## config.mk

```make
export PLATFORM = ihp-sg13g2
export DESIGN_NAME = bin_to_gray_counter
export DESIGN_NICKNAME = d
export VERILOG_FILES = /design/src/rtl/bin_to_gray_counter.sv
export SDC_FILE = /design/constraint.sdc
export NUM_CORES = 1
export LEC_CHECK = 0
export BUFFER_PORTS_ARGS = -buffer_cell sg13g2_buf_2
export CORE_AREA = 18 18 81 84
export CTS_CLUSTER_DIAMETER = 150
export DETAILED_ROUTE_END_ITERATION = 10
export DIE_AREA = 0 0 99 102
export SYNTH_ARGS = -nofsm -noshare
export SYNTH_HDL_FRONTEND = slang
export SYNTH_SLANG_ARGS = --single-unit
```

## constraint.sdc

```tcl
create_clock -name clk -period 2.1 [get_ports clk]
set_clock_uncertainty 0.1 [all_clocks]
set_input_delay 0.315 -clock clk [delete_from_list [all_inputs] [get_ports clk]]
set_output_delay 0.315 -clock clk [all_outputs]
set_load 0.01 [all_outputs]
```

## src/rtl/bin_to_gray_counter.sv

```systemverilog
// -----------------------------------------------------------------------------
// bin_to_gray_counter
//
// Registered binary up/down counter that also emits the Gray code of its count.
// Binary and Gray values come from the same register stage, so they never skew
// against each other. Each count step changes exactly one Gray bit. That makes
// the Gray output usable as an async-FIFO pointer or as an encoder position code.
//
// Parameters:
//   WIDTH        counter / code width in bits (minimum 2)
//
// Ports:
//   clk          rising-edge clock
//   rst_n        asynchronous active-low reset
//   en_i         advance the count by one step this cycle
//   up_i         direction (1 = increment, 0 = decrement), used only on a step
//   load_i       load load_bin_i into the counter; has priority over en_i
//   load_bin_i   binary value to load
//   bin_o        registered binary count
//   gray_o       registered Gray code of bin_o
//   wrap_o       one-cycle pulse when a count step wraps around
//   step_err_o   sticky flag: a load moved the Gray code by more than one bit
//
// Optional feature:
//   BIN_TO_GRAY_STEP_CHECK_EN  when defined, loads are checked against the
//                              current Gray code and step_err_o latches on a
//                              multi-bit jump. When undefined, step_err_o is 0.
// -----------------------------------------------------------------------------
module bin_to_gray_counter #(
    parameter int WIDTH = 4
) (
    input  logic             clk,
    input  logic             rst_n,
    input  logic             en_i,
    input  logic             up_i,
    input  logic             load_i,
    input  logic [WIDTH-1:0] load_bin_i,
    output logic [WIDTH-1:0] bin_o,
    output logic [WIDTH-1:0] gray_o,
    output logic             wrap_o,
    output logic             step_err_o
);

    localparam logic [WIDTH-1:0] ZERO = {WIDTH{1'b0}};
    localparam logic [WIDTH-1:0] ONE  = {{(WIDTH-1){1'b0}}, 1'b1};
    localparam logic [WIDTH-1:0] MAX  = {WIDTH{1'b1}};

    // Binary to reflected Gray code.
    function automatic logic [WIDTH-1:0] bin2gray(input logic [WIDTH-1:0] b);
        return b ^ (b >> 1);
    endfunction

`ifdef BIN_TO_GRAY_STEP_CHECK_EN
    // True when more than one bit of v is set (clearing the lowest set bit
    // leaves something behind).
    function automatic logic multi_bit(input logic [WIDTH-1:0] v);
        return (v & (v - ONE)) != ZERO;
    endfunction
`endif

    logic [WIDTH-1:0] bin_q,  bin_d;
    logic [WIDTH-1:0] gray_q, gray_d;
    logic             wrap_q, wrap_d;
    logic             step_err_q, step_err_d;

    // Next-state selection: load beats step, step beats hold.
    always_comb begin
        bin_d  = bin_q;
        wrap_d = 1'b0;
        if (load_i) begin
            // A load never signals wrap, even if the value looks wrapped.
            bin_d  = load_bin_i;
            wrap_d = 1'b0;
        end else if (en_i) begin
            if (up_i) begin
                bin_d  = bin_q + ONE;
                wrap_d = (bin_q == MAX);
            end else begin
                bin_d  = bin_q - ONE;
                wrap_d = (bin_q == ZERO);
            end
        end else begin
            bin_d  = bin_q;
            wrap_d = 1'b0;
        end
        // Gray is encoded from the next binary value, so both outputs share
        // the same register stage.
        gray_d = bin2gray(bin_d);
    end

    // Sticky step-error next state.
    always_comb begin
        step_err_d = 1'b0;
`ifdef BIN_TO_GRAY_STEP_CHECK_EN
        if (load_i && multi_bit(gray_d ^ gray_q)) begin
            step_err_d = 1'b1;
        end else begin
            step_err_d = step_err_q;
        end
`else
        step_err_d = 1'b0;
`endif
    end

    // State registers with asynchronous reset to all-zero.
    always_ff @(posedge clk or negedge rst_n) begin
        if (!rst_n) begin
            bin_q      <= ZERO;
            gray_q     <= ZERO;
            wrap_q     <= 1'b0;
            step_err_q <= 1'b0;
        end else begin
            bin_q      <= bin_d;
            gray_q     <= gray_d;
            wrap_q     <= wrap_d;
            step_err_q <= step_err_d;
        end
    end

    assign bin_o      = bin_q;
    assign gray_o     = gray_q;
    assign wrap_o     = wrap_q;
    assign step_err_o = step_err_q;

endmodule

```

## Word level (Yosys, flattened, before mapping)

Cells that the tools add are included.

| storage, ports and cells | value |
|---|---|
| register bits after elaboration | 9 |
| bits of input ports | 9 |

| operators by class | value |
|---|---|
| add/subtract/negate cells | 2 |
| eq/ne operators | 1 |
| multiplexer cells | 6 |
| bitwise operators | 1 |
| reduce and logical (&&, ||, !) cells | 1 |

Operator list:

| cell | count |
|---|---|
| two-way mux 4 bit | 3 |
| adder 4 x 1 -> 4 bit, second input constant | 1 |
| == test 4 bit, second input constant | 1 |
| logical NOT 4 bit | 1 |
| subtractor 4 x 1 -> 4 bit, second input constant | 1 |
| bitwise XOR 4 x 3 -> 4 bit | 1 |
| two-way mux 1 bit | 3 |

## Longest topological paths before layout

Gate-level depths: netlist of run 1.

| depth | value |
|---|---|
| depth after elaboration | 5 |
| gate-level depth with buffers | 5 |

## Worst setup path after synthesis of run 1

OpenSTA, ideal clock, no wires.

| path | value |
|---|---|
| path kind | input-to-reg |
| start | input up_i |
| end | register gray_q[2] (netlist: gray_o[2]) |
| setup time | 0.122 ns |
| arrival | 0.889 ns |
| required time | 1.878 ns |
| setup slack | 0.989 ns |
| stages on the path | 5 |
| path through | nor4_2 -> o21ai_1 -> xnor2_1 -> xor2_1 -> mux2_1 |

| on the way | value |
|---|---|
| cells in the longest elaborated chain, start to end | 4 |

RTL lines:

| element | line | RTL |
|---|---|---|
| start: declaration | 35 | `input logic up_i,` |
| two-way mux 4 bit | 75 | `if (up_i) begin` |
| two-way mux 4 bit | 74 | `end else if (en_i) begin` |
| two-way mux 4 bit | 70 | `if (load_i) begin` |
| bitwise XOR 4 x 3 -> 4 bit | 50 | `return b ^ (b >> 1);` |
| named net gray_d[2] | 62 | `logic [WIDTH-1:0] gray_q, gray_d;` |
| end signal: assignment | 114 | `gray_q <= gray_d;` |
| end: declaration | 62 |  |

The timed path passes the listed nets, and every way through them passes these cells.

## Worst setup path after layout of run 1

| path | value |
|---|---|
| start | register bin_q[0] (netlist: bin_o[0]) |
| end | register gray_q[2] (netlist: gray_o[2]) |

| on the way | value |
|---|---|
| cells in the longest elaborated chain, start to end | 5 |

RTL lines:

| element | line | RTL |
|---|---|---|
| start: declaration | 61 | `logic [WIDTH-1:0] bin_q, bin_d;` |
| start signal: assignment | 113 | `bin_q <= bin_d;` |
| subtractor 4 x 1 -> 4 bit or adder 4 x 1 -> 4 bit (tied branches) | 79, 76 |  |
| two-way mux 4 bit * | 75 |  |
| two-way mux 4 bit * | 74 |  |
| two-way mux 4 bit * | 70 |  |
| bitwise XOR 4 x 3 -> 4 bit * | 50 |  |
| named net gray_d[2] | 62 |  |

The timed path passes the listed nets; every way through them passes the cells marked *.

==> results.cfg, run 1 <==
[routing]
wl_per_cell_um = 24.7
drt_first_pass_iters = 2
vias_per_cell = 5.09
vias = 285
drt_iter0_markers = 31
drt_drc_violations_left = 0
route.antenna.remaining_nets = 0
routed_wirelength_um = 1380

[timing]
rsz0062_at_grt = false
layout_setup_ws_ns = 0.979
fanout_violations = 0
worst_pin_slew_ns = 0.183
finalWorstPathRequiredPeriod_ns = 1.12
timing_max_transition_violations_final = 0
clock.fmax_mhz = 892
slew_headroom = 0.927
hold_violations = 0
setup_violations = 0
holdWs_ns = 0.250
final.period_utilization = 0.534
accumulated_negative_setup_slack_ns = 0

[power_and_ir_drop]
ir_drop_v = 0.000408
power.density_cell_area_mw_per_mm2 = 432
total_leakage_power_uw = 0.195

[clock_network]
cts_buf_count = 3
cts_setup_buffers = 0
clk_path_buf_depth = 2
postCtsResizedCells = 0
clk_latency_ns = 0.15
ctsHoldBuffers = 0
cts_tree = done
cts_root_buffer = sg13g2_buf_2
h-tree-depth = 1
cts.sinks = 8
clk_transition_reported_paths_ns = 0.04

[floorplan]
die_height_um = 102
rows = 17
core_area_mm2 = 0.00401
overall_die_area_mm2 = 0.0101
io_pins = 19
die_w_um = 99
floorplan.initialDensity = 0.190
tapcell.inserted = 0

[worst_hold_path]
timing.hold.worst.class = register to register
hold_depth = 2

[critical_path]
critical_path_class = register to register
critPathMaxStageDelay_ns = 0.27
regToRegEndpoint = gray_o[2]
crit_path_top_delay_cell = sg13g2_dfrbpq_1
timing.reg2reg.worst_path_depth = 5
critPathLaunch = bin_o[0]
reg2reg_setup_slack_ns = 0.98
critical_path.max_fanout = 7
worstSetupEndpoint = gray_o[2]
crit-reg2reg-launch = bin_o[0]
critPathLaunchType = register
critical_path.cell_chain = and4_1, o21ai_1, xnor2_1, xor2_1, mux2_1
required_ns = 2.04
worstPathArrival_ns = 1.06
worstSetupEndpointType = register

[yosys]
synth.yosys.warnings = 1
synth_area_per_cell_um2 = 19.6
synth_cells = 39
synth_seq_area_share = 0.513
yosys.cell_types.count = 15
synth-seq-cells = 8
netlist_area_um2 = 764
synth_nets = 48

[grt]
grtUsageTotal = 0.0204
overflow_after_grt = 0
via_count_of_the_first_global_routing_pass = 320
grt_first_pass_wirelength_um = 2110
antenna_found_initial = 0
grt_start_max_net_pins = 9

[place]
place_hpwl_um = 1180
io_buffers = 17
preCtsSetupSlack_ns = 0.833
globalplace.congestion = 0.454
place_inst = 53

[outcome]
status = finished clean

[final_layout]
final_nets = 67
antennaDiodeCount = 0
share_of_layout_cells_above_drive_strength_1 = 0.375
areaGrowthSynthToFinish_pct = 20.0
final_cell_count_no_fill = 56

[flow_run]
cap_violations = 0
-- per-stage QoR --
stage	area, µm²	total power (µW)	utilization
final	916	396	0.229
after global routing	916	416	0.229
after CTS	916	399	0.229
after global placement	889	340	0.222
after floorplan	764	304	-
after detailed placement	889	342	0.222
-- routing by layer --
metal / vias up / GRT usage / wire length, µm
Metal1: 169 / - / -
Metal2: 116 / 0.0531 / 789
Metal3: 0 / 0.0308 / 594
Metal4: 0 / 0 / 0
Metal5: - / 0 / 0
-- cell usage after synthesis --
cell	count	area share
sg13g2_tielo	1	0.0095
sg13g2_xor2_1	5	0.095
sg13g2_buf_1	2	0.019
sg13g2_mux2_1	3	0.071
sg13g2_nand2_1	4	0.038
sg13g2_buf_4	1	0.019
sg13g2_a21oi_1	1	0.012
sg13g2_and3_1	1	0.017
sg13g2_nor4_2	1	0.029
sg13g2_o21ai_1	4	0.048
sg13g2_nor3_1	1	0.012
sg13g2_xnor2_1	4	0.076
sg13g2_dfrbpq_1	8	0.51
sg13g2_and4_1	1	0.019
sg13g2_nand2b_1	2	0.024
-- power by group --
part | switching [µW] | internal (µW)
sequential | 13.9 | 241
combinational | 36.5 | 45.2
clock | 30.3 | 28.2
-- worst min-delay path by stage --
stage	startpoint	endpoint	slack, ns
detailed placement	bin_o[3]	wrap_o	0.24
CTS	bin_o[3]	wrap_o	0.26
global route	load_bin_i[0]	bin_o[0]	0.26
floorplan	bin_o[3]	wrap_o	0.23
global placement	bin_o[3]	wrap_o	0.24
finish	bin_o[3]	wrap_o	0.25
-- registers in the layout (all words and copies together) (netlist names) --
name / count
bin_o: 4
gray_o: 3
wrap_o: 1
-- final cells by class --
cell class              count  area, µm²
fillers                   291       3090
flip-flops and latches      8        392
multi-input cells          27        336
repair buffers             17        154
clock buffers               3       27.2
tie cells                   1       7.26
-- critical path, delay by kind of cell, from the launching register on --
kind	cells	cell delay (ns)
DFF	1	0.27
xor gates and xnor gates	2	0.24
and+or+nand+nor	1	0.21
muxes	1	0.12
AOI/OAI and AO/OA	1	0.07
-- cells by family (layout without fill, tap and decap cells) --
logic type / count (synthesis) / count (layout) / share of synthesized area
flip-flops: 8 / 8 / 0.513
other: 1 / 1 / 0.00950
multiplexers: 3 / 3 / 0.0713
buffers and inverters: 3 / 20 / 0.0380
AND/OR/NAND/NOR: 10 / 10 / 0.138
XOR/XNOR: 9 / 9 / 0.171
AO/OA/AOI/OAI: 5 / 5 / 0.0594
-- cells in the final DEF, fill, tap and decap left out --
master,n
sg13g2_xor2_1,5
sg13g2_tielo,1
sg13g2_nor3_1,1
sg13g2_o21ai_1,4
sg13g2_and3_1,1
sg13g2_nand2_1,4
sg13g2_mux2_1,3
sg13g2_a21oi_1,1
sg13g2_nand2b_1,2
sg13g2_dfrbpq_1,8
sg13g2_and4_1,1
sg13g2_nor4_2,1
sg13g2_xnor2_1,4
sg13g2_buf_2,20
No activity file was read; power rests on OpenSTA's default activity.
==> run 2, diff against run 1 <==
Clock period 2.1 ns to 1.08 ns, I/O delays scaled along.
==> run 2 against run 1 <==
Register-to-register slack lost 0.95 ns. Global-route usage up 0.26 points. Core utilization increased by 1.5 points. Fmax increased by 6.7%. Hold slack got worse by 0.15 ns. Routed wire length is 10% higher. Cell area up 6.7%. Sequential power rose by 94%. Sequential share of layout area decreased by 2.3 points. Power up 100%. Sequential cell count is the same. Setup slack worse by 0.95 ns.
==> results.cfg, run 2 (synthesized netlist as in run 1, its figures left out) <==
[power_and_ir_drop]
total_leakage_power_uw = 0.191
power_frac_clock = 0.146
ir_drop_v = 0.00234
power.density_cell_area_mw_per_mm2 = 814
internal_power_uw = 628
netSwitchingFraction = 0.211
power.share.combinational = 0.233
total_switching_power_uw = 168
power_frac_seq = 0.621

[worst_hold_path]
timing.hold.worst.class = input port to register
hold-path-endpoint = wrap_o
timing.hold.worst.start = en_i
hold_depth = 3

[clock_network]
h-tree-depth = 1
cts_buf_count = 3
cts_root_buffer = sg13g2_buf_2
clk_latency_ns = 0.15
ctsHoldBuffers = 0
clk_path_buf_depth = 2
cts_tree = done
clk_transition_reported_paths_ns = 0.05
cts.sinks = 8

[timing]
fanout_violations = 0
rsz0062_at_grt = true
layout_setup_ws_ns = 0.0290
clock.fmax_mhz = 951
final.period_utilization = 0.973
hold_violations = 0
holdWs_ns = 0.0961
setup_violations = 0
finalWorstPathRequiredPeriod_ns = 1.05
timing_max_transition_violations_final = 0
slew_headroom = 0.929
worst_pin_slew_ns = 0.178
accumulated_negative_setup_slack_ns = 0

[grt]
grt_start_max_net_pins = 9
via_count_of_the_first_global_routing_pass = 361
grt_first_pass_wirelength_um = 2330
antenna_found_initial = 0
grtUsageTotal = 0.0230
overflow_after_grt = 0

[routing]
vias_per_cell = 4.84
drt_drc_violations_left = 0
drt_iter0_markers = 21
route.antenna.remaining_nets = 0
wl_per_cell_um = 23.8
drt_first_pass_iters = 3
routed_wirelength_um = 1530
vias = 310

[critical_path]
required_ns = 1.02
critical_path.max_fanout = 3
worstPathArrival_ns = 0.99
regToRegEndpoint = gray_o[2]
worstSetupEndpointType = register
crit-reg2reg-launch = bin_o[2]
critPathLaunchType = register
reg2reg_setup_slack_ns = 0.03
timing.reg2reg.worst_path_depth = 5
critical_path_class = register to register

[final_layout]
share_of_layout_cells_above_drive_strength_1 = 0.359
stdcell_area_um2 = 978
largest_register_ff_count = 4
antennaDiodeCount = 0
layout.cells.most_common = sg13g2_buf_2
areaGrowthSynthToFinish_pct = 28.0
mostFrequentLayoutCells = sg13g2_buf_2, sg13g2_buf_1, sg13g2_dfrbpq_1
final_nets = 75

[floorplan]
tapcell.inserted = 0
overall_die_area_mm2 = 0.0101
die_w_um = 99
rows = 17
floorplan.initialDensity = 0.190
io_pins = 19
die_height_um = 102
core_area_mm2 = 0.00401

[outcome]
status = finished clean

[place]
place_hpwl_um = 1290
preCtsSetupSlack_ns = -0.0292
place_area_um2 = 933
globalplace.congestion = 0.454
io_buffers = 17

[flow_run]
cap_violations = 0
[run 2: cell types whose count changed in the layout (fill, tap and decap cells not counted)]
cell / before / now
sg13g2_buf_1: 0 / 8
sg13g2_dfrbpq_2: 0 / 2
sg13g2_dfrbpq_1: 8 / 6
[run 2: how the worst max path moves through the flow]
stage / slack (ns) / cells past startpoint / from / endpoint
final: 0.03 / 5 / bin_o[2] / gray_o[2]
after floorplan: 0.01 / 5 / bin_o[0] / gray_o[2]
after detailed placement: -0.03 / 5 / bin_o[0] / gray_o[0]
after global routing: -0.05 / 5 / bin_o[0] / gray_o[1]
after global placement: 0.009 / 5 / bin_o[0] / gray_o[0]
after CTS: 0.004 / 5 / bin_o[0] / gray_o[1]
[run 2: timing repair]
item / CTS / global route
gates resized for setup: 2 / 0
endpoints found under the hold margin: 0 / 0
setup buffers: 1 / 1
setup endpoints to repair: 3 / 4
pin swaps: 0 / 4
[run 2: stage by stage]
step           std cells   util  power (µW)
3_5_place_dp          59  0.233         681
2_1_floorplan         39      -         591
5_1_grt               64  0.244         837
4_1_cts               63  0.242         805
3_3_place_gp          59  0.233         676
6_report              64  0.244         796
[run 2: layer usage]
layer | routed length [µm] | GRT usage | up-vias
Metal1 | - | - | 184
Metal2 | 891 | 0.0602 | 126
Metal3 | 633 | 0.0346 | 0
Metal4 | 0 | 0 | 0
Metal5 | 0 | 0 | -
[run 2: area by class of cell]
type | count | area, µm²
clock buffer | 3 | 27.2
fill | 290 | 3030
multi-input combinational | 27 | 336
sequential | 8 | 396
tie | 1 | 7.26
timing repair buffer | 25 | 212
[run 2: power groups by stage]
stage	Clock (µW)	Sequential (µW)	Combinational (µW)
2_1_floorplan	0	510	81.1
3_3_place_gp	0	497	179
3_5_place_dp	0	496	186
4_1_cts	121	496	188
5_1_grt	129	501	207
6_report	116	494	185
[run 2: worst max-delay path, cell delays in order, from the launching register on]
cell and delay, ns:
sg13g2_dfrbpq_1 0.22, sg13g2_and4_1 0.19, sg13g2_o21ai_1 0.07, sg13g2_xnor2_1 0.13
sg13g2_xor2_1 0.11, sg13g2_mux2_1 0.12
==> run 3, diff against run 2 <==
Settings changed: ABC_AREA from default to 1, RECOVER_POWER from default to 25.
==> run 3 against run 2 <==
Setup slack improved by 0.056 ns. Count of clock-buffer cells in the layout did not move. Cell area increased by 20%. Synthesized cell count up 79%. Die area unchanged. Clock power is essentially flat. Power decreased by 3.4%. Routed wire length up 28%. Highest routed layer is now Metal4.
==> results.cfg, run 3 <==
[timing]
setup_violations = 0
slew_headroom = 0.916
clock.fmax_mhz = 1010
hold_violations = 0
finalWorstPathRequiredPeriod_ns = 0.995
final.period_utilization = 0.921
fanout_violations = 0
worst_pin_slew_ns = 0.209
timing_max_transition_violations_final = 0
rsz0062_at_grt = false
holdWs_ns = 0.0871
accumulated_negative_setup_slack_ns = 0

[final_layout]
layout.filler_cells = 282
areaGrowthSynthToFinish_pct = 19.6
mostFrequentLayoutCells = sg13g2_buf_2, sg13g2_nand2_2, sg13g2_nand2_1
share_of_layout_cells_above_drive_strength_1 = 0.484
antennaDiodeCount = 0
final_cell_count_no_fill = 91
ff_latch_area_um2 = 397
layout.cells.most_common = sg13g2_buf_2
largest_register_ff_count = 4
area_used_by_multi_input_combinational_logic_um2 = 519
final_nets = 102

[routing]
wl_per_cell_um = 21.4
drt_iter0_markers = 48
routed_wirelength_um = 1950
drt_drc_violations_left = 0
vias = 469
drt_first_pass_iters = 4
route.antenna.remaining_nets = 0
vias_per_cell = 5.15

[power_and_ir_drop]
netSwitchingFraction = 0.239
internal_power_uw = 585
power.density_cell_area_mw_per_mm2 = 655
power_frac_clock = 0.151
total_leakage_power_uw = 0.181
ir_drop_v = 0.00152
total_switching_power_uw = 184
power_frac_seq = 0.607
power.share.combinational = 0.242

[worst_hold_path]
timing.hold.worst.class = input port to register

[clock_network]
cts_root_buffer = sg13g2_buf_2
clk_latency_ns = 0.15
cts.sinks = 8
ctsHoldBuffers = 0
cts_buf_count = 3
postCtsResizedCells = 0
cts_tree = done
h-tree-depth = 1
clk_path_buf_depth = 2
cts_setup_buffers = 0
clk_transition_reported_paths_ns = 0.05

[yosys]
yosys_most_used_dff = sg13g2_dfrbpq_1
yosys-top-cells-count = sg13g2_nand2_2, sg13g2_dfrbpq_1, sg13g2_nand2_1
synth_area_leader_cell = sg13g2_dfrbpq_1
netlist_area_um2 = 982
synth_top_cell_area_share = 0.399
yosys.cell_types.count = 18
synth-seq-cells = 8
synth_nets = 79
synth_cells = 70
synth_area_per_cell_um2 = 14.0
synth.yosys.warnings = 1
synth.top_cells.by_area = sg13g2_dfrbpq_1, sg13g2_nand2_2, sg13g2_nand3_1
synth_seq_area_share = 0.399
synthMostInstantiatedCell = sg13g2_nand2_2

[floorplan]
floorplan.initialDensity = 0.245
tapcell.inserted = 0
overall_die_area_mm2 = 0.0101
rows = 17
die_height_um = 102
die_w_um = 99
io_pins = 19
core_area_mm2 = 0.00401

[critical_path]
critical_path.max_fanout = 5
critPathMaxStageDelay_ns = 0.22
timing.critical_path.mode_cell = sg13g2_nand2_2
crit_family = simple AND/OR/NAND/NOR gates
critical_path_class = register to register
critical_path.cell_chain = xor2_1, nor2b_2, nor2b_2, nand2_2, nand2_2, nand2_2, nand2b_2, nand2_2
critPathLaunchType = register
worstPathArrival_ns = 0.93
worstSetupEndpointType = register
crit_path_top_delay_cell = sg13g2_dfrbpq_2
required_ns = 1.02
critPathBufInv = 0

[grt]
grt_start_max_net_pins = 9
via_count_of_the_first_global_routing_pass = 504
antenna_found_initial = 0
grt_first_pass_wirelength_um = 3210
grtUsageTotal = 0.0298
overflow_after_grt = 0

[place]
place_hpwl_um = 1610
globalplace.congestion = 0.487
io_buffers = 17
place_inst = 88

[flow_run]
cap_violations = 0

[outcome]
status = finished clean
## run 3: cells by family after synthesis
group / after synthesis / share of synthesized area
simple gates: 42 / 0.409
other cells: 1 / 0.00739
compound gates: 7 / 0.0758
buf+inv: 9 / 0.0647
xor+xnor: 3 / 0.0444
flops: 8 / 0.399
## run 3: path summary, 6_finish.rpt
kind                       slack, ns        end  cells past startpoint     start
min in group asynchronous       0.24   bin_o[2]                      1     rst_n
hold / removal                  0.09     wrap_o                      2    load_i
setup reg to reg                0.09  gray_o[1]                      8  bin_o[2]
max in group asynchronous       0.61   bin_o[1]                      1     rst_n
hold reg to reg                 0.32     wrap_o                      3  bin_o[2]
setup / recovery                0.09  gray_o[1]                      8  bin_o[2]
## run 3: power groups by stage
stage | logic (µW) | clock network [µW] | registers, µW
final | 186 | 116 | 466
after global routing | 209 | 136 | 469
after CTS | 189 | 119 | 463
after detailed placement | 187 | 0 | 468
after global placement | 182 | 0 | 466
after floorplan | 104 | 0 | 473
## run 3: final cells by class
cell class / instances / share of cell area
clock buffer: 3 / 0.0232
inverter: 7 / 0.0417
multi-input combinational: 52 / 0.442
sequential: 8 / 0.338
tie: 1 / 0.00618
timing repair buffer: 20 / 0.148
## run 3: stage by stage
| step | cell area (µm²) | worst slack [ns] | utilization | total power [µW] |
|---|---|---|---|---|
| final | 1170 | 0.0853 | 0.293 | 769 |
| after global routing | 1170 | 0.00299 | 0.293 | 814 |
| after CTS | 1170 | 0.0271 | 0.292 | 770 |
| after detailed placement | 1140 | 0.0278 | 0.285 | 654 |
| after global placement | 1140 | 0.0482 | 0.285 | 648 |
| after floorplan | 982 | 0.118 | - | 577 |
## run 3: metal layers
| layer | vias to the layer above | routed length [µm] | global-route usage |
|---|---|---|---|
| Metal1 | 268 | - | - |
| Metal5 | - | 0 | 0 |
| Metal2 | 195 | 1170 | 0.0860 |
| Metal3 | 6 | 760 | 0.0383 |
| Metal4 | 0 | 19 | 0 |
## run 3: worst register-to-register path: stages, from the launching register on
cell	delay, ns
sg13g2_dfrbpq_2	0.22
sg13g2_xor2_1	0.15
sg13g2_nor2b_2	0.14
sg13g2_nor2b_2	0.04
sg13g2_nand2_2	0.04
sg13g2_nand2_2	0.06
sg13g2_nand2_2	0.05
sg13g2_nand2b_2	0.05
sg13g2_nand2_2	0.03
